This design was run with modified .lib files in place of the original ASAP7 PDK's. Gate delays, capacitances and power were changed (see the excerpt below), so these are not the results of the original ASAP7. The PDK's .lef, .gds and wire RC files are unchanged.

File: src/rtl/fp_norm_pkg.sv
// Shared rounding-mode codes, FSM states and exponent helpers for the
// floating-point normalise-and-round stage.
package fp_norm_pkg;

    localparam logic [1:0] RND_RNE = 2'b00;
    localparam logic [1:0] RND_RTZ = 2'b01;
    localparam logic [1:0] RND_RUP = 2'b10;
    localparam logic [1:0] RND_RDN = 2'b11;

    typedef enum logic [2:0] {
        ST_IDLE,
        ST_RSHIFT,
        ST_LSHIFT,
        ST_ROUND,
        ST_POSTNORM,
        ST_DONE
    } state_t;

    function automatic logic [31:0] exp_all_ones(input int exp_w);
        return (32'd1 << exp_w) - 32'd1;
    endfunction

    // Largest biased exponent of a finite number.
    function automatic logic [31:0] max_finite(input int exp_w);
        return exp_all_ones(exp_w) - 32'd1;
    endfunction

endpackage

File: src/rtl/fp_lzc.sv
// Leading-zero counter; returns W when the input is all zeros.
module fp_lzc #(
    parameter int W  = 24,
    parameter int CW = $clog2(W + 1)
) (
    input  logic [W-1:0]  din,
    output logic [CW-1:0] cnt
);

    // Scan upward so the most significant set bit gives the final answer.
    always_comb begin
        cnt = CW'(W);
        for (int i = 0; i < W; i++) begin
            if (din[i]) cnt = CW'(W - 1 - i);
        end
    end

endmodule

File: src/rtl/fp_norm_round_seq.sv
// Multi-cycle normalise-and-round stage between the significand adder and
// the result packer, with valid/ready handshakes on both sides.
module fp_norm_round_seq
    import fp_norm_pkg::*;
#(
    parameter int EXP_W      = 8,
    parameter int MAN_W      = 23,
    parameter int SHIFT_STEP = 4
) (
    input  logic             clk,
    input  logic             rst,
    input  logic             in_valid,
    output logic             in_ready,
    input  logic             in_sign,
    input  logic [EXP_W-1:0] in_exp,
    input  logic [MAN_W+1:0] in_frac,
    input  logic [2:0]       in_grs,
    input  logic [1:0]       in_rnd,
    output logic             out_valid,
    input  logic             out_ready,
    output logic             out_sign,
    output logic [EXP_W-1:0] out_exp,
    output logic [MAN_W-1:0] out_frac,
    output logic             out_zero,
    output logic             out_ovf,
    output logic             out_unf,
    output logic             out_inexact
);

    localparam int FW = MAN_W + 2;
    localparam int XW = EXP_W + 1;
    localparam int LW = $clog2(MAN_W + 2);
    localparam logic [EXP_W-1:0] EXP_ONES_E = EXP_W'(exp_all_ones(EXP_W));
    localparam logic [EXP_W-1:0] EXP_MAXF_E = EXP_W'(max_finite(EXP_W));
    localparam logic [XW-1:0]    EXP_ONES_X = {1'b0, EXP_ONES_E};

    function automatic logic round_inc(input logic [1:0] rnd, input logic sign,
                                       input logic lsb, input logic g,
                                       input logic r, input logic s);
        case (rnd)
            RND_RNE: return g & (r | s | lsb);
            RND_RUP: return (g | r | s) & ~sign;
            RND_RDN: return (g | r | s) & sign;
            default: return 1'b0;
        endcase
    endfunction

    // Overflow saturates to infinity only when the mode rounds away from zero.
    function automatic logic [EXP_W+MAN_W-1:0] ovf_result(input logic [1:0] rnd,
                                                          input logic sign);
        if ((rnd == RND_RNE) || (rnd == RND_RUP && !sign) || (rnd == RND_RDN && sign))
            return {EXP_ONES_E, {MAN_W{1'b0}}};
        return {EXP_MAXF_E, {MAN_W{1'b1}}};
    endfunction

    state_t           state_q, state_d;
    logic             in_ready_q, in_ready_d;
    logic             out_valid_q, out_valid_d;
    logic             out_sign_q, out_sign_d;
    logic [EXP_W-1:0] out_exp_q, out_exp_d;
    logic [MAN_W-1:0] out_frac_q, out_frac_d;
    logic             out_zero_q, out_zero_d;
    logic             out_ovf_q, out_ovf_d;
    logic             out_unf_q, out_unf_d;
    logic             out_inexact_q, out_inexact_d;

    logic             sign_q, sign_d;
    logic [1:0]       rnd_q, rnd_d;
    logic [XW-1:0]    exp_q, exp_d;
    logic [FW-1:0]    frac_q, frac_d;
    logic             g_q, g_d, r_q, r_d, s_q, s_d;
    logic             inexact_q, inexact_d;

    logic             done_en, done_sign, done_zero, done_ovf, done_unf, done_inexact;
    logic [EXP_W-1:0] done_exp;
    logic [MAN_W-1:0] done_frac;
    logic [LW-1:0]    lz;
    logic [31:0]      k_amt;
    logic [MAN_W+2:0] lsh_out;
    logic [XW-1:0]    lsh_exp, exp_inc;
    logic             rnd_up, rnd_inexact;
    logic [FW-1:0]    rnd_sum;

    fp_lzc #(.W(MAN_W + 1), .CW(LW)) u_lzc (
        .din (frac_q[MAN_W:0]),
        .cnt (lz)
    );

    always_comb begin
        state_d       = state_q;
        in_ready_d    = in_ready_q;
        out_valid_d   = out_valid_q;
        out_sign_d    = out_sign_q;
        out_exp_d     = out_exp_q;
        out_frac_d    = out_frac_q;
        out_zero_d    = out_zero_q;
        out_ovf_d     = out_ovf_q;
        out_unf_d     = out_unf_q;
        out_inexact_d = out_inexact_q;
        sign_d        = sign_q;
        rnd_d         = rnd_q;
        exp_d         = exp_q;
        frac_d        = frac_q;
        g_d           = g_q;
        r_d           = r_q;
        s_d           = s_q;
        inexact_d     = inexact_q;
        done_en       = 1'b0;
        done_sign     = sign_q;
        done_exp      = '0;
        done_frac     = '0;
        done_zero     = 1'b0;
        done_ovf      = 1'b0;
        done_unf      = 1'b0;
        done_inexact  = 1'b0;

        // Left-shift distance is capped so the exponent never drops below 1.
        k_amt = 32'(lz);
        if (k_amt > 32'(SHIFT_STEP)) k_amt = 32'(SHIFT_STEP);
        if (k_amt > 32'(exp_q) - 32'd1) k_amt = 32'(exp_q) - 32'd1;
        lsh_out     = {frac_q[MAN_W:0], g_q, r_q} << k_amt;
        lsh_exp     = exp_q - XW'(k_amt);
        exp_inc     = exp_q + XW'(1);
        rnd_up      = round_inc(rnd_q, sign_q, frac_q[0], g_q, r_q, s_q);
        rnd_inexact = g_q | r_q | s_q;
        rnd_sum     = frac_q + FW'(rnd_up);

        case (state_q)
            ST_IDLE: begin
                if (in_valid && in_ready_q) begin
                    in_ready_d = 1'b0;
                    sign_d     = in_sign;
                    rnd_d      = in_rnd;
                    exp_d      = (in_exp == '0) ? XW'(1) : {1'b0, in_exp};
                    frac_d     = in_frac;
                    {g_d, r_d, s_d} = in_grs;
                    if (in_frac == '0 && in_grs == 3'b000) begin
                        done_en   = 1'b1;
                        done_sign = in_sign;
                        done_zero = 1'b1;
                    end else if (in_frac[MAN_W+1]) begin
                        state_d = ST_RSHIFT;
                    end else if (in_frac[MAN_W]) begin
                        state_d = ST_ROUND;
                    end else begin
                        state_d = ST_LSHIFT;
                    end
                end
            end
            ST_RSHIFT: begin
                frac_d = frac_q >> 1;
                g_d    = frac_q[0];
                r_d    = g_q;
                s_d    = s_q | r_q;
                exp_d  = exp_inc;
                if (exp_inc >= EXP_ONES_X) begin
                    done_en      = 1'b1;
                    {done_exp, done_frac} = ovf_result(rnd_q, sign_q);
                    done_ovf     = 1'b1;
                    done_inexact = 1'b1;
                end else begin
                    state_d = ST_ROUND;
                end
            end
            ST_LSHIFT: begin
                frac_d = {1'b0, lsh_out[MAN_W+2:2]};
                g_d    = lsh_out[1];
                r_d    = lsh_out[0];
                exp_d  = lsh_exp;
                if (lsh_out[MAN_W+2] || lsh_exp == XW'(1)) state_d = ST_ROUND;
            end
            ST_ROUND: begin
                if (rnd_sum[MAN_W+1]) begin
                    frac_d    = rnd_sum;
                    inexact_d = rnd_inexact;
                    state_d   = ST_POSTNORM;
                end else begin
                    // A subnormal that rounds into the hidden bit becomes normal with exp 1.
                    done_en      = 1'b1;
                    done_exp     = rnd_sum[MAN_W] ? exp_q[EXP_W-1:0] : '0;
                    done_frac    = rnd_sum[MAN_W-1:0];
                    done_zero    = ~rnd_sum[MAN_W] && (rnd_sum[MAN_W-1:0] == '0);
                    done_unf     = ~rnd_sum[MAN_W] & rnd_inexact;
                    done_inexact = rnd_inexact;
                end
            end
            ST_POSTNORM: begin
                done_en      = 1'b1;
                done_inexact = inexact_q;
                if (exp_inc >= EXP_ONES_X) begin
                    {done_exp, done_frac} = ovf_result(rnd_q, sign_q);
                    done_ovf     = 1'b1;
                    done_inexact = 1'b1;
                end else begin
                    done_exp  = exp_inc[EXP_W-1:0];
                    done_frac = frac_q[MAN_W:1];
                end
            end
            ST_DONE: begin
                if (out_ready) begin
                    state_d     = ST_IDLE;
                    out_valid_d = 1'b0;
                    in_ready_d  = 1'b1;
                end
            end
            default: state_d = ST_IDLE;
        endcase

        if (done_en) begin
            state_d       = ST_DONE;
            out_valid_d   = 1'b1;
            out_sign_d    = done_sign;
            out_exp_d     = done_exp;
            out_frac_d    = done_frac;
            out_zero_d    = done_zero;
            out_ovf_d     = done_ovf;
            out_unf_d     = done_unf;
            out_inexact_d = done_inexact;
        end
    end

    always_ff @(posedge clk or posedge rst) begin
        if (rst) begin
            state_q       <= ST_IDLE;
            in_ready_q    <= 1'b1;
            out_valid_q   <= 1'b0;
            out_sign_q    <= 1'b0;
            out_exp_q     <= '0;
            out_frac_q    <= '0;
            out_zero_q    <= 1'b0;
            out_ovf_q     <= 1'b0;
            out_unf_q     <= 1'b0;
            out_inexact_q <= 1'b0;
        end else begin
            state_q       <= state_d;
            in_ready_q    <= in_ready_d;
            out_valid_q   <= out_valid_d;
            out_sign_q    <= out_sign_d;
            out_exp_q     <= out_exp_d;
            out_frac_q    <= out_frac_d;
            out_zero_q    <= out_zero_d;
            out_ovf_q     <= out_ovf_d;
            out_unf_q     <= out_unf_d;
            out_inexact_q <= out_inexact_d;
        end
    end

    // Working operand registers are only meaningful after an accept.
    always_ff @(posedge clk) begin
        sign_q    <= sign_d;
        rnd_q     <= rnd_d;
        exp_q     <= exp_d;
        frac_q    <= frac_d;
        g_q       <= g_d;
        r_q       <= r_d;
        s_q       <= s_d;
        inexact_q <= inexact_d;
    end

    assign in_ready    = in_ready_q;
    assign out_valid   = out_valid_q;
    assign out_sign    = out_sign_q;
    assign out_exp     = out_exp_q;
    assign out_frac    = out_frac_q;
    assign out_zero    = out_zero_q;
    assign out_ovf     = out_ovf_q;
    assign out_unf     = out_unf_q;
    assign out_inexact = out_inexact_q;

endmodule

File: config.mk
export PLATFORM = asap7
export DESIGN_NAME = fp_norm_round_seq
export DESIGN_NICKNAME = d
export VERILOG_FILES = /design/src/rtl/fp_norm_pkg.sv /design/src/rtl/fp_lzc.sv /design/src/rtl/fp_norm_round_seq.sv
export SDC_FILE = /design/constraint.sdc
export NUM_CORES = 1
export LEC_CHECK = 0
export BUFFER_PORTS_ARGS = -buffer_cell BUFx4_ASAP7_75t_R
export CORE_MARGIN = 1
export CORE_UTILIZATION = 26
export CORNER = TC
export DETAILED_ROUTE_END_ITERATION = 12
export GPL_ROUTABILITY_DRIVEN = 0
export PLACE_DENSITY = 0.47
export SLEW_MARGIN = 15
export SYNTH_ARGS = -nofsm -noshare
export SYNTH_HDL_FRONTEND = slang
export SYNTH_SLANG_ARGS = --single-unit
export TC_NLDM_LIB_FILES = /design/modified/asap7sc7p5t_AO_RVT_TT_nldm_211120.lib /design/modified/asap7sc7p5t_INVBUF_RVT_TT_nldm_220122.lib /design/modified/asap7sc7p5t_OA_RVT_TT_nldm_211120.lib /design/modified/asap7sc7p5t_SIMPLE_RVT_TT_nldm_211120.lib /design/modified/asap7sc7p5t_SEQ_RVT_TT_nldm_220123.lib
File: constraint.sdc
# times in ps, capacitances in fF
create_clock -name clk -period 858 [get_ports clk]
set_clock_uncertainty 15 [all_clocks]
set_input_delay 85.8 -clock clk [delete_from_list [all_inputs] [get_ports clk]]
set_output_delay 85.8 -clock clk [all_outputs]
set_load 5 [all_outputs]
File: asap7_excerpts/config.mk
# From asap7/config.mk (excerpt)
# The design's config.mk overrides what is set with ?=.
export DONT_USE_CELLS          = *x1p*_ASAP7* *xp*_ASAP7*
export DONT_USE_CELLS          += SDF* ICG*
export MIN_ROUTING_LAYER       ?= M2
export MIN_CLK_ROUTING_LAYER   ?= M4
export MAX_ROUTING_LAYER       ?= M7
File: asap7_excerpts/tech.lef
# From asap7/lef/asap7_tech_1x_201209.lef (excerpt)
LAYER M2
  TYPE ROUTING ;
  DIRECTION HORIZONTAL ;
  WIDTH 0.018 ;
  PITCH 0.045 0.036 ;
END M2
LAYER M3
  TYPE ROUTING ;
  DIRECTION VERTICAL ;
  PITCH 0.036 ;
  WIDTH 0.018 ;
END M3
LAYER M4
  TYPE ROUTING ;
  DIRECTION HORIZONTAL ;
  PITCH 0.048 ;
  WIDTH 0.024 ;
END M4
LAYER M5
  TYPE ROUTING ;
  DIRECTION VERTICAL ;
  PITCH 0.048 ;
  WIDTH 0.024 ;
END M5
LAYER M6
  TYPE ROUTING ;
  DIRECTION HORIZONTAL ;
  PITCH 0.064 ;
  WIDTH 0.032 ;
END M6
LAYER M7
  TYPE ROUTING ;
  DIRECTION VERTICAL ;
  PITCH 0.064 ;
  WIDTH 0.032 ;
  TYPE ROUTING ;
  DIRECTION VERTICAL ;
END M7
# From asap7/lef/asap7sc7p5t_28_R_1x_220121a.lef (excerpt)
SITE asap7sc7p5t
  CLASS CORE ;
  SIZE 0.054 BY 0.270 ;
END asap7sc7p5t
File: asap7_excerpts/setRC.tcl
# From asap7/setRC.tcl (excerpt)
# kohm/um and fF/um, for estimates until the routed wires are extracted.
set_layer_rc -layer M2 -resistance 4.62311E-02 -capacitance 1.84542E-01
set_layer_rc -layer M3 -resistance 3.63251E-02 -capacitance 1.53955E-01
set_layer_rc -layer M4 -resistance 2.03083E-02 -capacitance 1.89434E-01
set_layer_rc -layer M5 -resistance 1.93005E-02 -capacitance 1.71593E-01
set_layer_rc -layer M6 -resistance 1.18619E-02 -capacitance 1.76146E-01
set_layer_rc -layer M7 -resistance 1.25311E-02 -capacitance 1.47030E-01
set_wire_rc -signal -resistance 3.23151E-02 -capacitance 1.73323E-01
set_wire_rc -clock -resistance 5.13971E-02 -capacitance 1.44549E-01
File: asap7_excerpts/modified/cells.lib
/* modified .lib: these are not the original PDK's values */
/* An excerpt, not the whole library; the values are the modified ones that the flow read. It holds,
   for a selection of cell families, the type with the most instances after synthesis of run 1. Some
   cells of the worst setup path after synthesis of run 1 are included. Delay tables are given for
   some arcs of that path, cut to the rows and columns near its slews and loads. Of an arc's
   conditions, only those that set its delay on the path are kept. Further tables are examples, with
   their first few index points only. Units and nominal conditions, the same in each file, are given
   once. Other cells, attributes and tables are omitted. */
/* /design/modified/asap7sc7p5t_AO_RVT_TT_nldm_211120.lib (modified) */
library (asap7sc7p5t_AO_RVT_TT_nldm_211120) {
  delay_model : table_lookup;
  capacitive_load_unit (1,ff);
  leakage_power_unit : "1pW";
  time_unit : "1ps";
  voltage_unit : "1V";
  input_threshold_pct_fall : 50;
  input_threshold_pct_rise : 50;
  nom_voltage : 0.7;
  output_threshold_pct_fall : 50;
  output_threshold_pct_rise : 50;
  slew_lower_threshold_pct_fall : 10;
  slew_lower_threshold_pct_rise : 10;
  slew_upper_threshold_pct_fall : 90;
  slew_upper_threshold_pct_rise : 90;
  lu_table_template (delay_template_7x7_x1) {
    variable_1 : input_net_transition;
    variable_2 : total_output_net_capacitance;
  }
  power_lut_template (power_template_7x7_x1) {
    variable_1 : input_transition_time;
    variable_2 : total_output_net_capacitance;
  }
  cell (AO21x1_ASAP7_75t_R) {
    area : 0.08748;
    leakage_power () {
      value : 205.053;
    }
    pin (Y) {
      direction : output;
      function : "(A1 * A2) + (B)";
      max_capacitance : 46.08;
      internal_power () {
        related_pin : "B";
        when : "(!A1 * !A2)";
        rise_power (power_template_7x7_x1) {
          index_1 ("5, 10");
          index_2 ("0.72, 1.44");
          values ( \
            "0.0677182, 0.0704344", \
            "0.064931, 0.0674938" \
          );
        }
      }
    }
    pin (A1) {
      direction : input;
      capacitance : 0.761754;
    }
    pin (A2) {
      direction : input;
      capacitance : 0.780927;
    }
    pin (B) {
      direction : input;
      capacitance : 0.78191;
    }
  }
  cell (AO32x1_ASAP7_75t_R) {
    area : 0.11664;
    pin (Y) {
      direction : output;
      function : "(A1 * A2 * A3) + (B1 * B2)";
      max_capacitance : 46.08;
      timing () {
        related_pin : "A1";
        timing_sense : positive_unate;
        timing_type : combinational;
        when : "(A2 * A3 * B1 * !B2)";
        cell_fall (delay_template_7x7_x1) {
          index_1 ("10, 20, 40");
          index_2 ("0.72, 1.44, 2.88");
          values ( \
            "36.5913, 41.002, 48.4331", \
            "39.7708, 44.2002, 51.6242", \
            "45.9831, 50.4645, 57.9131" \
          );
        }
      }
    }
    pin (A1) {
      direction : input;
      capacitance : 0.688287;
    }
    pin (A2) {
      direction : input;
      capacitance : 0.571115;
    }
    pin (A3) {
      direction : input;
      capacitance : 0.637498;
    }
    pin (B1) {
      direction : input;
      capacitance : 0.60698;
    }
    pin (B2) {
      direction : input;
      capacitance : 0.549552;
    }
  }
}
/* /design/modified/asap7sc7p5t_INVBUF_RVT_TT_nldm_220122.lib (modified) */
library (asap7sc7p5t_INVBUF_RVT_TT_nldm_211120) {
  lu_table_template (delay_template_7x7_x1) {
    variable_1 : input_net_transition;
    variable_2 : total_output_net_capacitance;
  }
  cell (BUFx2_ASAP7_75t_R) {
    area : 0.0729;
    leakage_power () {
      value : 192.361;
    }
    pin (Y) {
      direction : output;
      function : "A";
      max_capacitance : 92.16;
    }
    pin (A) {
      direction : input;
      capacitance : 0.55565;
    }
  }
  cell (BUFx6f_ASAP7_75t_R) {
    area : 0.1458;
    pin (Y) {
      direction : output;
      function : "A";
      max_capacitance : 184.32;
      timing () {
        related_pin : "A";
        timing_sense : positive_unate;
        timing_type : combinational;
        cell_fall (delay_template_7x7_x1) {
          index_1 ("20, 40");
          index_2 ("2.88, 5.76, 11.52");
          values ( \
            "37.2057, 41.0881, 47.6817", \
            "47.729, 51.804, 58.6267" \
          );
        }
      }
    }
    pin (A) {
      direction : input;
      capacitance : 1.25098;
    }
  }
  cell (INVx1_ASAP7_75t_R) {
    area : 0.04374;
    leakage_power () {
      value : 89.0163;
    }
    pin (Y) {
      direction : output;
      function : "!A";
      max_capacitance : 46.08;
    }
    pin (A) {
      direction : input;
      capacitance : 0.787309;
    }
  }
  cell (INVx3_ASAP7_75t_R) {
    area : 0.0729;
    pin (Y) {
      direction : output;
      function : "!A";
      max_capacitance : 92.16;
      timing () {
        related_pin : "A";
        timing_sense : negative_unate;
        timing_type : combinational;
        cell_fall (delay_template_7x7_x1) {
          index_1 ("40, 80");
          index_2 ("2.88, 5.76, 11.52");
          values ( \
            "21.057, 28.9856, 40.8297", \
            "27.731, 38.7598, 55.1364" \
          );
        }
      }
    }
    pin (A) {
      direction : input;
      capacitance : 2.24391;
    }
  }
}
/* /design/modified/asap7sc7p5t_OA_RVT_TT_nldm_211120.lib (modified) */
library (asap7sc7p5t_OA_RVT_TT_nldm_211120) {
  lu_table_template (delay_template_7x7_x1) {
    variable_1 : input_net_transition;
    variable_2 : total_output_net_capacitance;
  }
  power_lut_template (power_template_7x7_x1) {
    variable_1 : input_transition_time;
    variable_2 : total_output_net_capacitance;
  }
  cell (OA21x2_ASAP7_75t_R) {
    area : 0.10206;
    leakage_power () {
      value : 259.62;
    }
    pin (Y) {
      direction : output;
      function : "(A1 * B) + (A2 * B)";
      max_capacitance : 92.16;
      timing () {
        related_pin : "A1";
        timing_sense : positive_unate;
        timing_type : combinational;
        cell_rise (delay_template_7x7_x1) {
          index_1 ("10, 20, 40, 80");
          index_2 ("1.44, 2.88, 5.76");
          values ( \
            "29.3171, 34.095, 42.3831", \
            "33.6086, 38.314, 46.6167", \
            "40.8469, 45.654, 53.9344", \
            "50.8193, 55.7557, 64.1222" \
          );
        }
      }
      internal_power () {
        related_pin : "B";
        when : "(!A1 * A2)";
        rise_power (power_template_7x7_x1) {
          index_1 ("5, 10, 20");
          index_2 ("1.44, 2.88");
          values ( \
            "0.120142, 0.125948", \
            "0.117581, 0.123212", \
            "0.114687, 0.117293" \
          );
        }
      }
    }
    pin (A1) {
      direction : input;
      capacitance : 0.682261;
    }
    pin (A2) {
      direction : input;
      capacitance : 0.719416;
    }
    pin (B) {
      direction : input;
      capacitance : 0.704364;
    }
  }
}
/* /design/modified/asap7sc7p5t_SIMPLE_RVT_TT_nldm_211120.lib (modified) */
library (asap7sc7p5t_SIMPLE_RVT_TT_nldm_211120) {
  lu_table_template (delay_template_7x7_x1) {
    variable_1 : input_net_transition;
    variable_2 : total_output_net_capacitance;
  }
  cell (AND2x2_ASAP7_75t_R) {
    area : 0.08748;
    leakage_power () {
      value : 260.628;
    }
    pin (Y) {
      direction : output;
      function : "(A * B)";
      max_capacitance : 92.16;
    }
    pin (A) {
      direction : input;
      capacitance : 0.589658;
    }
    pin (B) {
      direction : input;
      capacitance : 0.642113;
    }
  }
  cell (AND4x1_ASAP7_75t_R) {
    area : 0.10206;
    pin (Y) {
      direction : output;
      function : "(A * B * C * D)";
      max_capacitance : 46.08;
      timing () {
        related_pin : "B";
        timing_sense : positive_unate;
        timing_type : combinational;
        cell_rise (delay_template_7x7_x1) {
          index_1 ("20, 40, 80");
          index_2 ("0.72, 1.44, 2.88");
          values ( \
            "36.5577, 41.4074, 49.5644", \
            "41.6934, 46.6002, 54.624", \
            "49.1882, 54.2105, 62.6656" \
          );
        }
      }
    }
    pin (A) {
      direction : input;
      capacitance : 0.725436;
    }
    pin (B) {
      direction : input;
      capacitance : 0.674076;
    }
    pin (C) {
      direction : input;
      capacitance : 0.670151;
    }
    pin (D) {
      direction : input;
      capacitance : 0.69269;
    }
  }
  cell (FAx1_ASAP7_75t_R) {
    area : 0.20412;
    leakage_power () {
      value : 176.117;
    }
    pin (CON) {
      direction : output;
      function : "(!A * !B) + (!A * !CI) + (!B * !CI)";
      max_capacitance : 46.08;
      timing () {
        related_pin : "B";
        timing_sense : negative_unate;
        timing_type : combinational;
        when : "(!A * CI)";
        cell_rise (delay_template_7x7_x1) {
          index_1 ("20, 40");
          index_2 ("0.72, 1.44, 2.88");
          values ( \
            "31.9674, 39.4439, 53.9567", \
            "39.8741, 47.4839, 61.9987" \
          );
        }
      }
    }
    pin (SN) {
      direction : output;
      function : "(A * B * !CI) + (A * !B * CI) + (!A * B * CI) + (!A * !B * !CI)";
      max_capacitance : 46.08;
    }
    pin (A) {
      direction : input;
      capacitance : 2.24716;
    }
    pin (B) {
      direction : input;
      capacitance : 2.45595;
    }
    pin (CI) {
      direction : input;
      capacitance : 1.83819;
    }
  }
  cell (NAND2x1_ASAP7_75t_R) {
    area : 0.08748;
    leakage_power () {
      value : 138.678;
    }
    pin (Y) {
      direction : output;
      function : "(!A) + (!B)";
      max_capacitance : 46.08;
    }
    pin (A) {
      direction : input;
      capacitance : 1.0892;
    }
    pin (B) {
      direction : input;
      capacitance : 1.08936;
    }
  }
  cell (NAND2x2_ASAP7_75t_R) {
    area : 0.1458;
    pin (Y) {
      direction : output;
      function : "(!A) + (!B)";
      max_capacitance : 92.16;
      timing () {
        related_pin : "B";
        timing_sense : negative_unate;
        timing_type : combinational;
        cell_rise (delay_template_7x7_x1) {
          index_1 ("20, 40, 80");
          index_2 ("5.76, 11.52");
          values ( \
            "25.5376, 38.4699", \
            "33.692, 47.0532", \
            "45.8186, 62.7231" \
          );
        }
      }
    }
    pin (A) {
      direction : input;
      capacitance : 2.11425;
    }
    pin (B) {
      direction : input;
      capacitance : 2.24347;
    }
  }
  cell (NOR2x1_ASAP7_75t_R) {
    area : 0.08748;
    leakage_power () {
      value : 92.731;
    }
    pin (Y) {
      direction : output;
      function : "(!A * !B)";
      max_capacitance : 46.08;
    }
    pin (A) {
      direction : input;
      capacitance : 1.21165;
    }
    pin (B) {
      direction : input;
      capacitance : 1.23079;
    }
  }
  cell (NOR3x1_ASAP7_75t_R) {
    area : 0.16038;
    pin (Y) {
      direction : output;
      function : "(!A * !B * !C)";
      max_capacitance : 46.08;
      timing () {
        related_pin : "C";
        timing_sense : negative_unate;
        timing_type : combinational;
        cell_rise (delay_template_7x7_x1) {
          index_1 ("20, 40, 80");
          index_2 ("0.72, 1.44");
          values ( \
            "15.7965, 18.8082", \
            "18.843, 22.2497", \
            "22.5935, 26.7052" \
          );
        }
      }
    }
    pin (A) {
      direction : input;
      capacitance : 1.59217;
    }
    pin (B) {
      direction : input;
      capacitance : 1.54663;
    }
    pin (C) {
      direction : input;
      capacitance : 1.49459;
    }
  }
  cell (OR3x1_ASAP7_75t_R) {
    area : 0.08748;
    leakage_power () {
      value : 103.726;
    }
    pin (Y) {
      direction : output;
      function : "(A) + (B) + (C)";
      max_capacitance : 46.08;
      timing () {
        related_pin : "A";
        timing_sense : positive_unate;
        timing_type : combinational;
        cell_rise (delay_template_7x7_x1) {
          index_1 ("5, 10, 20");
          index_2 ("0.72, 1.44");
          values ( \
            "13.3047, 16.365", \
            "14.9804, 18.0349", \
            "17.8554, 20.9173" \
          );
        }
      }
    }
    pin (A) {
      direction : input;
      capacitance : 0.851773;
    }
    pin (B) {
      direction : input;
      capacitance : 0.796409;
    }
    pin (C) {
      direction : input;
      capacitance : 0.796821;
    }
  }
  cell (TIEHIx1_ASAP7_75t_R) {
    area : 0.04374;
    leakage_power () {
      value : 1.20126;
    }
    pin (H) {
      direction : output;
      function : "1";
    }
  }
  cell (XNOR2x2_ASAP7_75t_R) {
    area : 0.16038;
    leakage_power () {
      value : 210.518;
    }
    pin (Y) {
      direction : output;
      function : "(A * B) + (!A * !B)";
      max_capacitance : 92.16;
      timing () {
        related_pin : "A";
        timing_sense : negative_unate;
        timing_type : combinational;
        when : "!B";
        cell_fall (delay_template_7x7_x1) {
          index_1 ("40, 80");
          index_2 ("1.44, 2.88, 5.76");
          values ( \
            "63.9364, 69.2948, 78.0793", \
            "73.5933, 78.9314, 87.6949" \
          );
        }
      }
    }
    pin (A) {
      direction : input;
      capacitance : 1.02129;
    }
    pin (B) {
      direction : input;
      capacitance : 0.987365;
    }
  }
}
/* /design/modified/asap7sc7p5t_SEQ_RVT_TT_nldm_220123.lib (modified) */
library (asap7sc7p5t_SEQ_RVT_TT_nldm_220123) {
  lu_table_template (delay_template_7x7) {
    variable_1 : input_net_transition;
    variable_2 : total_output_net_capacitance;
  }
  power_lut_template (passive_power_template_7x1) {
    variable_1 : input_transition_time;
  }
  cell (DFFASRHQNx1_ASAP7_75t_R) {
    area : 0.37908;
    leakage_power () {
      value : 375.122;
    }
    pin (QN) {
      direction : output;
      function : "IQN";
      max_capacitance : 46.08;
    }
    pin (CLK) {
      direction : input;
      capacitance : 0.648059;
      internal_power () {
        when : "(!D * !RESETN * !SETN * !QN)";
        rise_power (passive_power_template_7x1) {
          index_1 ("5, 10, 20");
          values ( \
            "0.232302, 0.229774, 0.225528" \
          );
        }
      }
    }
    pin (D) {
      direction : input;
      capacitance : 0.786351;
    }
    pin (RESETN) {
      direction : input;
      capacitance : 1.03571;
    }
    pin (SETN) {
      direction : input;
      capacitance : 1.51123;
    }
    ff (IQN,IQNN) {
      clear : "!SETN";
      clocked_on : "CLK";
      next_state : "!D";
      preset : "!RESETN";
    }
  }
  cell (DFFHQNx1_ASAP7_75t_R) {
    area : 0.2916;
    pin (QN) {
      direction : output;
      function : "IQN";
      max_capacitance : 46.08;
      timing () {
        related_pin : "CLK";
        timing_sense : non_unate;
        timing_type : rising_edge;
        cell_rise (delay_template_7x7) {
          index_1 ("5, 10, 20");
          index_2 ("0.72, 1.44");
          values ( \
            "44.0725, 48.653", \
            "45.6946, 50.2803", \
            "48.7574, 53.3444" \
          );
        }
      }
    }
    pin (CLK) {
      direction : input;
      capacitance : 0.66463;
    }
    pin (D) {
      direction : input;
      capacitance : 0.782351;
    }
    ff (IQN,IQNN) {
      clocked_on : "CLK";
      next_state : "!D";
    }
  }
}
(results with the modified .lib)
### Word level (Yosys, flattened, before mapping)

Cells that the tools add are included.

| storage, ports and cells | value |
|---|---|
| register bits | 82 |
| logic and storage cells | 171 |
| output and inout port bits | 38 |

| operators by class | value |
|---|---|
| reductions and logical operators | 30 |
| bitwise operators | 10 |
| multiplexer cells | 87 |
| magnitude comparators | 3 |
| $add $sub $neg | 4 |
| shift-type cells | 1 |
| equal/unequal tests | 18 |

Operators by type and width:

| cell | number |
|---|---|
| one-hot mux 25 bit (4 select lines) | 1 |
| 2-to-1 mux 31 bit | 3 |
| 2-to-1 mux 5 bit | 17 |
| 2-to-1 mux 23 bit | 3 |
| one-hot mux 23 bit (3 select lines) | 1 |
| 2-to-1 mux 25 bit | 2 |
| 2-to-1 mux 8 bit | 5 |
| greater-than comparator 32 bit | 1 |
| 2-to-1 mux 32 bit | 1 |
| 2-to-1 mux 4 bit | 8 |
| left shift 26 x 32 -> 26 bit | 1 |
| one-hot mux 9 bit (3 select lines) | 1 |
| 2-to-1 mux 1 bit | 26 |
| adder 25 x 1 -> 25 bit | 1 |
| zero test 25 bit | 1 |
| one-hot mux 8 bit (3 select lines) | 1 |
| zero test 23 bit | 1 |
| 2-to-1 mux 3 bit | 7 |
| inequality test 3 bit (second input constant) | 6 |
| one-hot mux 3 bit (6 select lines) | 1 |
| one-hot mux 1 bit (3 select lines) | 4 |
| AND reduction 2 bit | 5 |
| subtractor 9 x 1 -> 10 bit (second input constant) | 1 |
| adder 9 x 1 -> 9 bit (second input constant) | 1 |
| 28 further kinds | 54 |

### Longest topological paths before layout

Gate-level depths: netlist of run 1.

| logic depth | value |
|---|---|
| word-level depth | 34 |
| mapped depth | 15 |
| mapped depth without buffers | 12 |

### By module

A second synthesis of run 1 with hierarchy kept.

| unflattened totals | value |
|---|---|
| cell total of the unflattened synthesis | 885 |
| area, all modules | 109.744 um^2 |

Modules (own cells, without submodules):

| module | times used | sequential area each (um^2) | area each (um^2) | cells each |
|---|---|---|---|---|
| fp_norm_round_seq | 1 | 27.498 | 104.918 | 832 |
| fp_lzc | 1 | 0.000 | 4.826 | 53 |

### Worst setup path after synthesis of run 1

OpenSTA, ideal clock, no wires.

| path | value |
|---|---|
| path kind | flip-flop to flip-flop |
| start point | register frac_q[21] |
| end point | register exp_q[2] |
| data arrival time | 633.6 ps |
| stages on the path, launching flop included | 16 |
| period minus slack after synthesis | 668.4 ps |
| setup time | 19.8 ps |
| path buffers | 3 |
| slack | 189.6 ps |
| path through | DFFHQNx1 -> BUFx6f -> AND4x1 -> BUFx6f -> AOI21x1 -> AO33x2 -> AO32x1 -> BUFx6f -> AO21x2 -> NAND2x2 -> INVx3 -> FAx1 -> XNOR2x2 -> NOR3x1 -> OA21x2 -> AO21x1 |

| between the ends | value |
|---|---|
| cells in the longest elaborated chain, start to end | 9 |

Ends and longest elaborated chain:

| what | RTL line | RTL |
|---|---|---|
| start: declaration | fp_norm_round_seq.sv:70 | `logic [FW-1:0] frac_q, frac_d;` |
| start signal: assignment | fp_norm_round_seq.sv:253 | `frac_q <= frac_d;` |
| 2-to-1 mux 5 bit * (3 in a row) | fp_lzc.sv:14 | `if (din[i]) cnt = CW'(W - 1 - i);` |
| greater-than comparator 5 x 3 -> 1 bit | fp_norm_round_seq.sv:119 | `if (k_amt > 32'(SHIFT_STEP)) k_amt = 32'(SHIFT_STEP);` |
| 2-to-1 mux 5 bit * | fp_norm_round_seq.sv:119 |  |
| greater-than comparator 32 bit | fp_norm_round_seq.sv:120 | `if (k_amt > 32'(exp_q) - 32'd1) k_amt = 32'(exp_q) - 32'd1;` |
| 2-to-1 mux 32 bit * | fp_norm_round_seq.sv:120 |  |
| subtractor 9 bit * | fp_norm_round_seq.sv:122 | `lsh_exp = exp_q - XW'(k_amt);` |
| one-hot mux 9 bit (3 select lines) * | fp_norm_round_seq.sv:128 | `case (state_q)` |
| end signal: assignment | fp_norm_round_seq.sv:252 | `exp_q <= exp_d;` |
| end: declaration | fp_norm_round_seq.sv:69 | `logic [XW-1:0] exp_q, exp_d;` |

Mark *: on every way between the ends. The rest lies on a longest branch, timed or not.
A chain may end at the register's enable or synchronous reset.

### Worst setup path after layout of run 1

| path | value |
|---|---|
| start point | register exp_q[0] |
| end point | register frac_q[21] |

| between the ends | value |
|---|---|
| cells in the longest elaborated chain, start to end | 5 |

Ends and longest elaborated chain:

| what | RTL line | RTL |
|---|---|---|
| subtractor 9 x 1 -> 10 bit * | fp_norm_round_seq.sv:120 |  |
| greater-than comparator 32 bit | fp_norm_round_seq.sv:120 |  |
| 2-to-1 mux 32 bit * | fp_norm_round_seq.sv:120 |  |
| left shift 26 x 32 -> 26 bit * | fp_norm_round_seq.sv:121 | `lsh_out = {frac_q[MAN_W:0], g_q, r_q} << k_amt;` |
| one-hot mux 25 bit (4 select lines) * | fp_norm_round_seq.sv:128 |  |

Marked as above.

### Use of the excerpt's cells after synthesis of run 1

Instances and area:

| cell | number | area of all instances (um^2) |
|---|---|---|
| AO21x1 | 107 | 9.360 |
| INVx1 | 84 | 3.674 |
| OA21x2 | 60 | 6.124 |
| BUFx2 | 59 | 4.301 |
| OR3x1 | 58 | 5.074 |
| NAND2x1 | 54 | 4.724 |
| AND2x2 | 49 | 4.287 |
| DFFASRHQNx1 | 41 | 15.542 |
| DFFHQNx1 | 41 | 11.956 |
| AO32x1 | 27 | 3.149 |
| XNOR2x2 | 21 | 3.368 |
| NOR2x1 | 21 | 1.837 |
| AND4x1 | 19 | 1.939 |
| BUFx6f | 9 | 1.312 |
| NOR3x1 | 5 | 0.802 |
| NAND2x2 | 2 | 0.292 |
| FAx1 | 1 | 0.204 |
| INVx3 | 1 | 0.073 |
| TIEHIx1 | 1 | 0.044 |
| types not in the excerpt (35) | 319 | 40.299 |
| all cells | 979 | 118.360 |

### Cell delays on the worst setup path before layout of run 1

OpenSTA, ideal clock, no wires.

| launch | value |
|---|---|
| path kind | flip-flop to flip-flop |
| clock arrival at the launching flip-flop | 0.0 ps |

Arcs:

| cell | arc | transitions | input slew (ps) | fanout | load (fF) | arc delay (ps) |
|---|---|---|---|---|---|---|
| DFFHQNx1 | CLK to QN | rise to rise | 0.0 | 1 | 1.25 | 45.8 |
| BUFx6f | A to Y | rise to rise | 21.6 | 10 | 8.69 | 43.2 |
| AND4x1 | B to Y | rise to rise | 30.1 | 1 | 1.25 | 42.7 |
| BUFx6f | A to Y | rise to rise | 22.8 | 7 | 6.96 | 41.5 |
| AOI21x1 | A2 to Y | rise to fall | 25.8 | 1 | 0.63 | 15.0 |
| AO33x2 | B2 to Y | fall to fall | 22.2 | 2 | 1.41 | 57.8 |
| AO32x1 | A1 to Y | fall to fall | 20.3 | 1 | 1.25 | 43.1 |
| BUFx6f | A to Y | fall to fall | 20.2 | 10 | 8.37 | 44.2 |
| AO21x2 | A1 to Y | fall to fall | 25.0 | 8 | 8.08 | 57.4 |
| NAND2x2 | B to Y | fall to rise | 43.3 | 8 | 7.17 | 38.0 |
| INVx3 | A to Y | rise to fall | 50.9 | 3 | 3.60 | 25.1 |
| FAx1 | B to CON | fall to rise | 28.0 | 1 | 1.02 | 38.2 |
| XNOR2x2 | A to Y | rise to fall | 55.9 | 2 | 2.27 | 70.9 |
| NOR3x1 | C to Y | fall to rise | 22.5 | 1 | 0.67 | 16.0 |
| OA21x2 | A1 to Y | rise to rise | 23.5 | 1 | 0.77 | 32.7 |
| AO21x1 | B to Y | rise to rise | 12.9 | 1 | 0.78 | 21.8 |

| end of the path | value |
|---|---|
| data arrival time | 633.6 ps |
| required time | 823.2 ps |
| slack | 189.6 ps |

(results with the modified .lib)
==> impl_results.md, run 1 <==
* Max Freq at 1191 MHz
* Hpwl dp at 2.900 mm
* Total iterations of the first detailed-routing run at 6
* Clk buf depth at 2
* Vias in the first global route at 8949
* CTS tree: done
* DRT Wirelength at 3.809 mm
* Hold_buf cts at 0
* Register area share after synthesis at 23.23%
* Worst setup SP type: flop
* R2r endpoint: frac_q[21]
* Proportion of layout cells with a drive suffix above 1 at 33.59%
* CTS resizes at 0
* Minimum clock period at 839.4 ps
* Core region area at 448.1 um2
* Status: completed
* Syn_area_per_cell at 0.1209 um2
* Detail Route Antenna Nets at 0
* Worst hold slack at 13.00 ps
* Critical Path End Type: flop
* Most used DFF post-synth: DFFHQNx1
* Row cnt at 78
* Setup repair bufs after CTS at 0
* Synthesized flop and latch total at 82
* Pin count of the biggest net entering global routing at 36
* Cell variety after synth at 54
* Root Driver: BUFx8
* Worst slew pin tran at 240.1 ps
* TritonCTS Sinks at 82
* Worst skew pair latency at 111 ps
* Worst slew margin at 24.98%
* CP required at 950 ps
* Worst-path clk slew at 36 ps
* Crit path DAT at 931 ps
* CP startpoint: exp_q[0]
* H-tree Lvls at 3
* Area after DPL at 126.3 um2
* Final antenna diode count at 0
* Async S/R FF share, synth at 50.00%
* DR vias at 10350
* Synthesized area at 118.4 um2
* R2R cell count at 9
* Slew Viols, Final at 0
* First-pass GRT wire length at 5.509 mm
* Crit share post-route at 97.83%
* Post-route cell area at 128.8 um2
* Final net count at 1081
* IO Port Bufs at 80
* Leakage at 139.8 nW
* Setup_tns at 0 ps
* DR vias/cell at 8.639
* P&R area growth vs syn at 8.845%
* # setup viols final at 0
* Worst Hold Launch: in_rnd[0]
* Remaining Overflow, GRT at 0
* Ports at 81
* WL/cell at 3.179 um
* Die Y at 23.34 um
* Pwr Total at 0.001368 W
* Gate Count Post-Synth at 979
* Commonest cells after routing, fill and taps aside: 107 x AO21x1, 83 x INVx1, 81 x BUFx4, 60 x OA21x2, 58 x OR3x1
* Most common cell after layout, fill and taps aside: AO21x1
* Final Hold Vio Count at 0
* CTS Buf Count at 9
* R2r startpoint: exp_q[0]
* FF-to-FF setup slack at 19 ps
* Starting Density at 26.42%
* Gr usage total at 8.269%
* RSZ-0062 raised after global routing: false
* Die width at 23.34 um
* CP Class: flop to flop
* Die ar. at 544.6 um2
* Max Fanout on Critical Path at 18
* Number of max-cap violations at 0
* Crit path capture: frac_q[21]
* 1st-iter DRT viols at 320
* Yosys warns at 1
* DRC viols at 0
* Pwr Density at 10620 mW/mm2
* VDD IR max at 3.211 mV
* HP Class: primary input to flop
==> critical path, cell delays in order (launching register included) <==
cell      delay [ps]
DFFHQNx1         111
XOR2x2           114
AND3x1            60
AOI211x1          29
OA31x2            78
NAND2x1          109
NAND2x1          112
OA211x2          109
AO221x1           45
AO221x1           40
==> synthesized netlist by cell type, types with 2 or more instances <==
library cell	instances	area share, %
AND2x2	49	3.6
AND3x1	32	2.4
AND4x1	19	1.6
AND5x1	3	0.30
AO211x2	6	1.2
AO21x1	107	7.9
AO21x2	2	0.17
AO221x1	28	3.4
AO222x2	4	0.59
AO22x1	11	1.2
AO31x2	3	0.59
AO32x1	27	2.7
AOI211x1	4	0.59
AOI21x1	16	1.6
AOI22x1	21	2.6
BUFx2	59	3.6
BUFx3	17	1.3
BUFx4f	5	0.49
BUFx6f	9	1.1
DFFASRHQNx1	41	13
DFFHQNx1	41	10
INVx1	84	3.1
INVx2	2	0.099
NAND2x1	54	4.0
NAND2x2	2	0.25
NAND3x1	2	0.27
NOR2x1	21	1.6
NOR3x1	5	0.68
OA211x2	28	2.8
OA21x2	60	5.2
OA22x2	12	1.5
OA31x2	12	2.2
OA33x2	2	0.25
OAI21x1	28	2.8
OAI22x1	5	0.62
OR2x2	19	1.4
OR3x1	58	4.3
OR4x1	34	2.9
OR5x1	8	0.79
XNOR2x1	2	0.30
XNOR2x2	21	2.8
XOR2x2	4	0.54
==> sequential cells by signal, indices dropped and copies added (netlist names), 2 cells and up <==
signal / cells
out_frac: 23
frac_q: 25
state_q: 3
rnd_q: 2
exp_q: 9
out_exp: 8
==> kinds of logic (layout without fill, tap and decap cells) <==
family	after synthesis	in the layout	share of synthesized area [%]
other	1	41	0.03695
adders and majority gates	1	1	0.1725
DFF	82	82	23.23
and+or+nand+nor	309	309	24.46
buffers and inverters	180	203	10.16
xor gates and xnor gates	27	27	3.683
AOI/OAI and AO/OA	379	379	38.25
==> how the worst min path moves through the flow <==
stage / to / depth (start not counted)
floorplan: out_exp[4] / 1
global placement: out_exp[2] / 1
detailed placement: out_exp[2] / 1
CTS: rnd_q[0] / 2
global route: rnd_q[0] / 2
finish: rnd_q[0] / 2
==> through the flow <==
step                      cells  worst slack (ps)  utilization [%]
after global placement     1180             47.42            28.19
final                      1198             18.60            28.75
after detailed placement   1180             40.09            28.19
after CTS                  1196             33.43            28.69
after global routing       1198             4.360            28.75
after floorplan            1019             189.6                -
==> final cells by class <==
type                       instances  area (um2)
clock inverter                     4      0.3353
inverter                          87       3.878
sequential                        82       27.50
tap                              156       4.549
tie                               41       1.793
timing repair buffer             100       10.09
clock buffer                      12       1.895
fill                            2106       319.2
multi-input combinational        716       78.79
==> report_power, final <==
group | internal, W | leakage, nW | switching (W)
Clock | 0.0000277 | 4.25 | 0.0000553
Combinational | 0.000323 | 114 | 0.000659
Sequential | 0.000190 | 21.6 | 0.000113
==> layer usage <==
metal	part of all wire [%]	up-vias	routed length [um]	global-route usage, %
M1	-	3681	-	-
M6	0	0	0	0
M4	9.0	86	342	1.891
M2	41	5888	1543	19.89
M5	1.9	0	73	1.656
M3	49	694	1850	16.70
M7	0	-	0	0
Note: power is estimated with default switching activity, not from simulation.
==> run 2: changes to the inputs <==
- BUFFER_PORTS_ARGS: -buffer_cell BUFx4_ASAP7_75t_R -> -buffer_cell BUFx3_ASAP7_75t_R
(results with the modified .lib)
==> run 2 against run 1 <==
Cell count up 0.58%. Wire length about the same. Clock power up 8.1%. Largest cell class unchanged. Register-to-register slack better by 5 ps. Sequential power about the same. Die area unchanged. Critical path type unchanged. Power up 0.34%. Maximum frequency up 0.61%. Flip-flop and latch count unchanged.
==> impl_results.md, run 2 (synthesis gave the netlist of run 1 again) <==
* CTS tree: done
* Clk buf depth at 2 (unchanged)
* Multi-input combinational cell area at 78.79 um2 (unchanged)
* Register area at 27.50 um2 (unchanged)
* Worst slew margin at 25.60% (+0.62 points)
* Placed insts at 1182 (+0.17%)
* Die ar. at 544.6 um2 (unchanged)
* Crit path DAT at 926 ps (-5 ps)
* Commonest cells after routing, fill and taps aside: 107 x AO21x1, 101 x BUFx3, 83 x INVx1, 60 x OA21x2, 58 x OR3x1
* Worst setup SP type: flop
* Status: completed
* Total iterations of the first detailed-routing run at 4 (-2)
* Hpwl dp at 2.907 mm (+0.24%)
* Pin count of the biggest net entering global routing at 36 (unchanged)
* Pwr Density at 10690 mW/mm2 (+0.66%)
* FILL cells at 2114 (+0.38%)
* Final net count at 1088 (+0.65%)
* Proportion of layout cells with a drive suffix above 1 at 34.03% (+0.44 points)
* TritonCTS Sinks at 82 (unchanged)
* H-tree Lvls at 3 (unchanged)
* Setup repair bufs after CTS at 0 (unchanged)
* Gr usage total at 8.306% (+0.037 points)
* VDD IR max at 4.134 mV (+29%)
* Worst skew pair latency at 111 ps (about the same)
* Largest Register: frac_q
* Root Driver: BUFx8
* WL/cell at 3.159 um (-0.66%)
* Die Y at 23.34 um (unchanged)
* Setup_tns at 0 ps (unchanged)
* Final antenna diode count at 0 (unchanged)
* DRC viols at 0 (unchanged)
* Number of max-cap violations at 0 (unchanged)
* 1st-iter DRT viols at 284 (-11%)
* Remaining Overflow, GRT at 0 (unchanged)
* Max Fanout on Critical Path at 18 (unchanged)
* Ports at 81 (unchanged)
* Slew Viols, Final at 0 (unchanged)
* Minimum clock period at 834.3 ps (-5.054 ps)
* Critical Path End Type: flop
* IO Port Bufs at 80 (unchanged)
* Worst-path clk slew at 36 ps (about the same)
* Final core utilization at 28.66% (-0.091 points)
* CP Class: flop to flop
* Worst slew pin tran at 238.1 ps (-1.978 ps)
* DR vias/cell at 8.598 (-0.48%)
* HP Class: primary input to flop
* Detail Route Antenna Nets at 0 (unchanged)
* Row cnt at 78 (unchanged)
* Core region area at 448.1 um2 (unchanged)
* CP required at 950 ps (about the same)
* Number of flip-flops under the largest register name at 25 (unchanged)
* RSZ-0062 raised after global routing: false
* CTS Buf Count at 9 (unchanged)
* Max Freq at 1199 MHz (+0.61%)
* Crit share post-route at 97.24% (-0.59 points)
* Final Hold Vio Count at 0 (unchanged)
* Final Non-Filler Cells at 1205 (+0.58%)
* Vias in the first global route at 8887 (-0.69%)
* Leakage at 139.1 nW (-0.47%)
* Most common cell after layout, fill and taps aside: AO21x1
* Die width at 23.34 um (unchanged)
* Starting Density at 26.42% (unchanged)
* DRT Wirelength at 3.806 mm (about the same)
* # setup viols final at 0 (unchanged)
* DR vias at 10360 (+0.11%)
* First-pass GRT wire length at 5.496 mm (-0.24%)
* P&R area growth vs syn at 8.500%
## run 2: path summary, 6_finish.rpt
check                      startpoint      endpoint  slack [ps]  cells past startpoint
hold reg to reg            out_exp[3]    out_exp[3]          47                      1
setup reg to reg             exp_q[0]    frac_q[21]          24                      9
max in group asynchronous         rst  out_frac[13]         617                      4
hold / removal             in_frac[0]     frac_q[0]          18                      3
min in group asynchronous         rst    state_q[2]          32                      3
setup / recovery             exp_q[0]    frac_q[21]          24                      9
## run 2: timing repair
item                      in CTS  in global routing
hold buffers                   5                  0
hold endpoints to repair      16                  0
gates resized for setup        0                  0
## run 2: worst max-delay path, cell delays in order (launching register included)
cell	delay, ps
DFFHQNx1	113
XOR2x2	115
AND3x1	60
AOI211x1	28
OA31x2	77
NAND2x1	107
NAND2x1	111
OA211x2	108
AO221x1	45
AO221x1	40
## run 2: through the flow
step / worst slack [ps] / instance area, um2 / power (W) / hold WS (ps)
floorplan: 189.6 / 120.1 / 0.001141 / 45.37
global placement: 47.60 / 125.3 / 0.001274 / 47.29
detailed placement: 46.96 / 125.3 / 0.001272 / 48.11
CTS: 38.93 / 128.1 / 0.001361 / 13.79
global route: 11.40 / 128.4 / 0.001423 / 15.60
finish: 23.66 / 128.4 / 0.001373 / 17.58
## run 2: report_power, final
group | switching [W] | total, W | internal [W] | leakage [nW]
sequential | 0.000111 | 0.000301 | 0.000190 | 21.6
clock | 0.0000570 | 0.0000897 | 0.0000327 | 4.95
combinational | 0.000662 | 0.000982 | 0.000319 | 113
## run 2: layout make-up
cell class / instances / share of cell area, %
Multi-Input combinational cell: 716 / 61.35
Inverter: 87 / 3.020
Timing Repair Buffer: 107 / 7.323
Tap cell: 156 / 3.542
Tie cell: 41 / 1.396
Clock inverter: 4 / 0.2611
Clock buffer: 12 / 1.692
Sequential cell: 82 / 21.41
## run 2: per-layer routing
layer | vias up | track usage [%] | part of all wire (%) | routed length, um
M5 | 0 | 1.701 | 2.1 | 79
M3 | 696 | 16.83 | 49 | 1876
M4 | 87 | 1.675 | 7.9 | 301
M2 | 5882 | 20.08 | 41 | 1548
M1 | 3695 | - | - | -
M7 | - | 0 | 0 | 0
M6 | 0 | 0 | 0 | 0
==> run 3: changes to the inputs <==
- PLACE_DENSITY: 0.47 -> 0.48
- SYNTH_HIERARCHICAL: not set -> 1
- SYNTH_MINIMUM_KEEP_SIZE: not set -> 0
(results with the modified .lib)
==> run 3 against run 2 <==
Non-clock buffer count rose by 31. Combinational power is 4.8% lower. Clock power down 4.2%. Sequential share of layout area increased by 1.0 points. Highest routed layer unchanged. Critical path depth increased by 8. Synthesized cell count fell by 9.6%. Global-route usage decreased by 0.56 points. Hold slack worse by 11 ps. Via count down 9.9%. Clock-buffer cell count is 1 higher. Area after synthesis decreased by 7.3%.
==> impl_results.md, run 3 <==
* Leakage at 136.5 nW (-1.9%)
* Worst setup SP type: flop
* Minimum clock period at 833.4 ps (-0.8919 ps)
* Most frequent cell after synthesis: INVx1
* Register area share after synthesis at 25.06% (+1.8 points)
* CP Depth at 17 (+8)
* Top delay family on crit path: compound AO/OA/AOI/OAI gates
* Ports at 81 (unchanged)
* Die ar. at 508.2 um2 (-6.7%)
* DR vias at 9336 (-9.9%)
* DRT Wirelength at 3.351 mm (-12%)
* CP Class: flop to flop
* Synthesized flop and latch total at 82 (unchanged)
* Number of max-cap violations at 0 (unchanged)
* RSZ-0062 raised after global routing: false
* HP Class: primary input to asynchronous set/reset pin
* Total iterations of the first detailed-routing run at 4 (unchanged)
* Clk buf depth at 2 (unchanged)
* Pwr Density at 10460 mW/mm2 (-2.2%)
* Final Hold Vio Count at 0 (unchanged)
* TritonCTS Sinks at 82 (unchanged)
* WL/cell at 2.906 um (-8.0%)
* Most common cell after layout, fill and taps aside: BUFx3
* Vias in the first global route at 8121 (-8.6%)
* Max Freq at 1200 MHz (+0.11%)
* Worst slew pin tran at 238.6 ps (+0.5004 ps)
* Cell variety after synth at 51 (-5.6%)
* Number of flip-flops under the largest register name at 25 (unchanged)
* CP required at 975 ps (+25 ps)
* # setup viols final at 0 (unchanged)
* Core region area at 414.4 um2 (-7.5%)
* CP startpoint: frac_q[4]
* Final net count at 1041 (-4.3%)
* CTS Buf Count at 9 (unchanged)
* Status: completed
* Share of the synthesized area in the top cell type at 14.16% (+1.0 points)
* Slew Viols, Final at 0 (unchanged)
* R2r startpoint: frac_q[4]
* Setup_tns at 0 ps (unchanged)
* Die width at 22.54 um (-3.4%)
* WL M4 at 324 um (+7.6%)
* Commonest cells post-synth: 110 x INVx1, 61 x OA21x2, 57 x AO21x1
* R2r endpoint: frac_q[22]
* Pin count of the biggest net entering global routing at 35 (-2.8%)
* Syn_area_per_cell at 0.1240 um2 (+2.6%)
* Max Fanout on Critical Path at 18 (unchanged)
* Most used DFF post-synth: DFFHQNx1
* Crit path DAT at 950 ps (+24 ps)
* VDD IR max at 2.451 mV (-41%)
* WL M2 at 1.370 mm (-11%)
* Crit path cell chain: INVx1, INVx2, OA211x2, OA211x2, OR3x1, AO221x1, AOI221x1, OR5x1, AND2x2, AND4x1, BUFx3, AND2x4, NOR2x2, OA21x2, AO32x1, AO221x1, OA22x2
* First-pass GRT wire length at 4.831 mm (-12%)
* M3 routed WL at 1.568 mm (-16%)
* Critical Path End Type: flop
* Yosys warns at 33 (+32)
* Worst skew pair latency at 139 ps (+28 ps)
* Max incr delay on CP at 63 ps (-52 ps)
* P&R area growth vs syn at 11.66%
* Setup repair bufs after CTS at 0 (unchanged)
* Final antenna diode count at 0 (unchanged)
* 1st-iter DRT viols at 353 (+24%)
* Commonest cells after routing, fill and taps aside: 121 x BUFx3, 108 x INVx1, 61 x OA21x2, 57 x AO21x1, 51 x OR3x1
* FF-to-FF setup slack at 25 ps (about the same)
* Worst-path clk slew at 65 ps (+29 ps)
* Cell accounting for the most synthesized area: DFFASRHQNx1
* Synthesized area at 109.7 um2 (-7.3%)
* Crit share post-route at 97.14% (-0.10 points)
* DR vias/cell at 8.097 (-5.8%)
* CP max stage cell: DFFHQNx1
* Crit path buf inv count at 3 (+3)
* Worst hold slack at 6.464 ps (-11.12 ps)
* Proportion of layout cells with a drive suffix above 1 at 39.08% (+5.1 points)
* Detail Route Antenna Nets at 0 (unchanged)
* CTS tree: done
* Die Y at 22.54 um (-3.4%)
* Gr usage total at 7.745% (-0.56 points)
* IO Port Bufs at 80 (unchanged)
* DRC viols at 0 (unchanged)
* Synth area leaders: DFFASRHQNx1 14%, DFFHQNx1 11%, OA21x2 5.7%
* R2R cell count at 17 (+8)
* Row cnt at 75 (-3.8%)
* Largest Register: frac_q
* Hpwl dp at 2.594 mm (-11%)
* H-tree Lvls at 3 (unchanged)
* Root Driver: BUFx4
* Starting Density at 26.48% (+0.065 points)
* Worst slew margin at 25.44% (-0.16 points)
* Gate Count Post-Synth at 885 (-9.6%)
* Async S/R FF share, synth at 50.00% (unchanged)
* Crit path capture: frac_q[22]
* Remaining Overflow, GRT at 0 (unchanged)
[run 3: metal layers]
metal	vias to the layer above	track usage, %	part of all wire [%]
M7	-	0	0
M6	0	0	0
M5	0	1.641	2.6
M4	93	2.337	9.7
M3	635	14.97	47
M2	5200	18.79	41
M1	3408	-	-
[run 3: cell type report]
type                    instances  area [um2]
fillers                      2011       291.9
tie cells                      41       1.793
clock buffers                  13       1.997
inverters                     113       5.016
multi-input cells             613       69.47
well taps                     150       4.374
flip-flops and latches         82       27.50
clock inverters                 3      0.5103
repair buffers                138       11.88
[run 3: worst min path at each step]
stage                         endpoint  slack [ps]  depth (start not counted)
after floorplan           out_frac[21]          44                          1
after global placement       out_valid          46                          1
after detailed placement  out_frac[21]          46                          1
after CTS                   frac_q[13]           2                          4
after global routing        frac_q[12]           2                          3
final                     out_frac[21]           6                          3
[run 3: cell families after synthesis]
kind of cell           synth area share, %
AO/OA/AOI/OAI                        37.11
AND/OR/NAND/NOR                      21.23
buffers and inverters                11.73
flip-flops                           25.06
XOR/XNOR                             4.836
other                              0.03986
[run 3: metrics by stage]
step	std cells	setup slack, ps	instance area [um2]	utilization, %	power, W
2_1_floorplan	925	8.349	111.5	-	0.001067
3_3_place_gp	1119	33.78	118.7	28.63	0.001192
3_5_place_dp	1119	29.77	118.7	28.63	0.001190
4_1_cts	1150	16.17	122.3	29.50	0.001278
5_1_grt	1153	11.99	122.5	29.57	0.001331
6_report	1153	24.55	122.5	29.57	0.001281
[run 3: worst register-to-register path, stage by stage (launching register included)]
cell      delay [ps]
DFFHQNx1          63
INVx1             49
INVx2             25
OA211x2           56
OA211x2           43
OR3x1             32
AO221x1           43
AOI221x1          38
OR5x1             42
AND2x2            28
AND4x1            59
BUFx3             56
AND2x4            48
NOR2x2            51
OA21x2            54
AO32x1            42
AO221x1           44
OA22x2            38
[run 3: where the power goes]
part           total (W)  internal (W)  switching, W
clock network  0.0000859     0.0000303     0.0000556
logic           0.000935      0.000295      0.000640
registers       0.000261      0.000186     0.0000746
[run 3: timing repair]
action | in CTS | in global routing
hold endpoints to repair | 26 | 2
endpoints found under the setup margin | 0 | 3
gates resized for setup | 0 | 1
hold buffers | 15 | 2
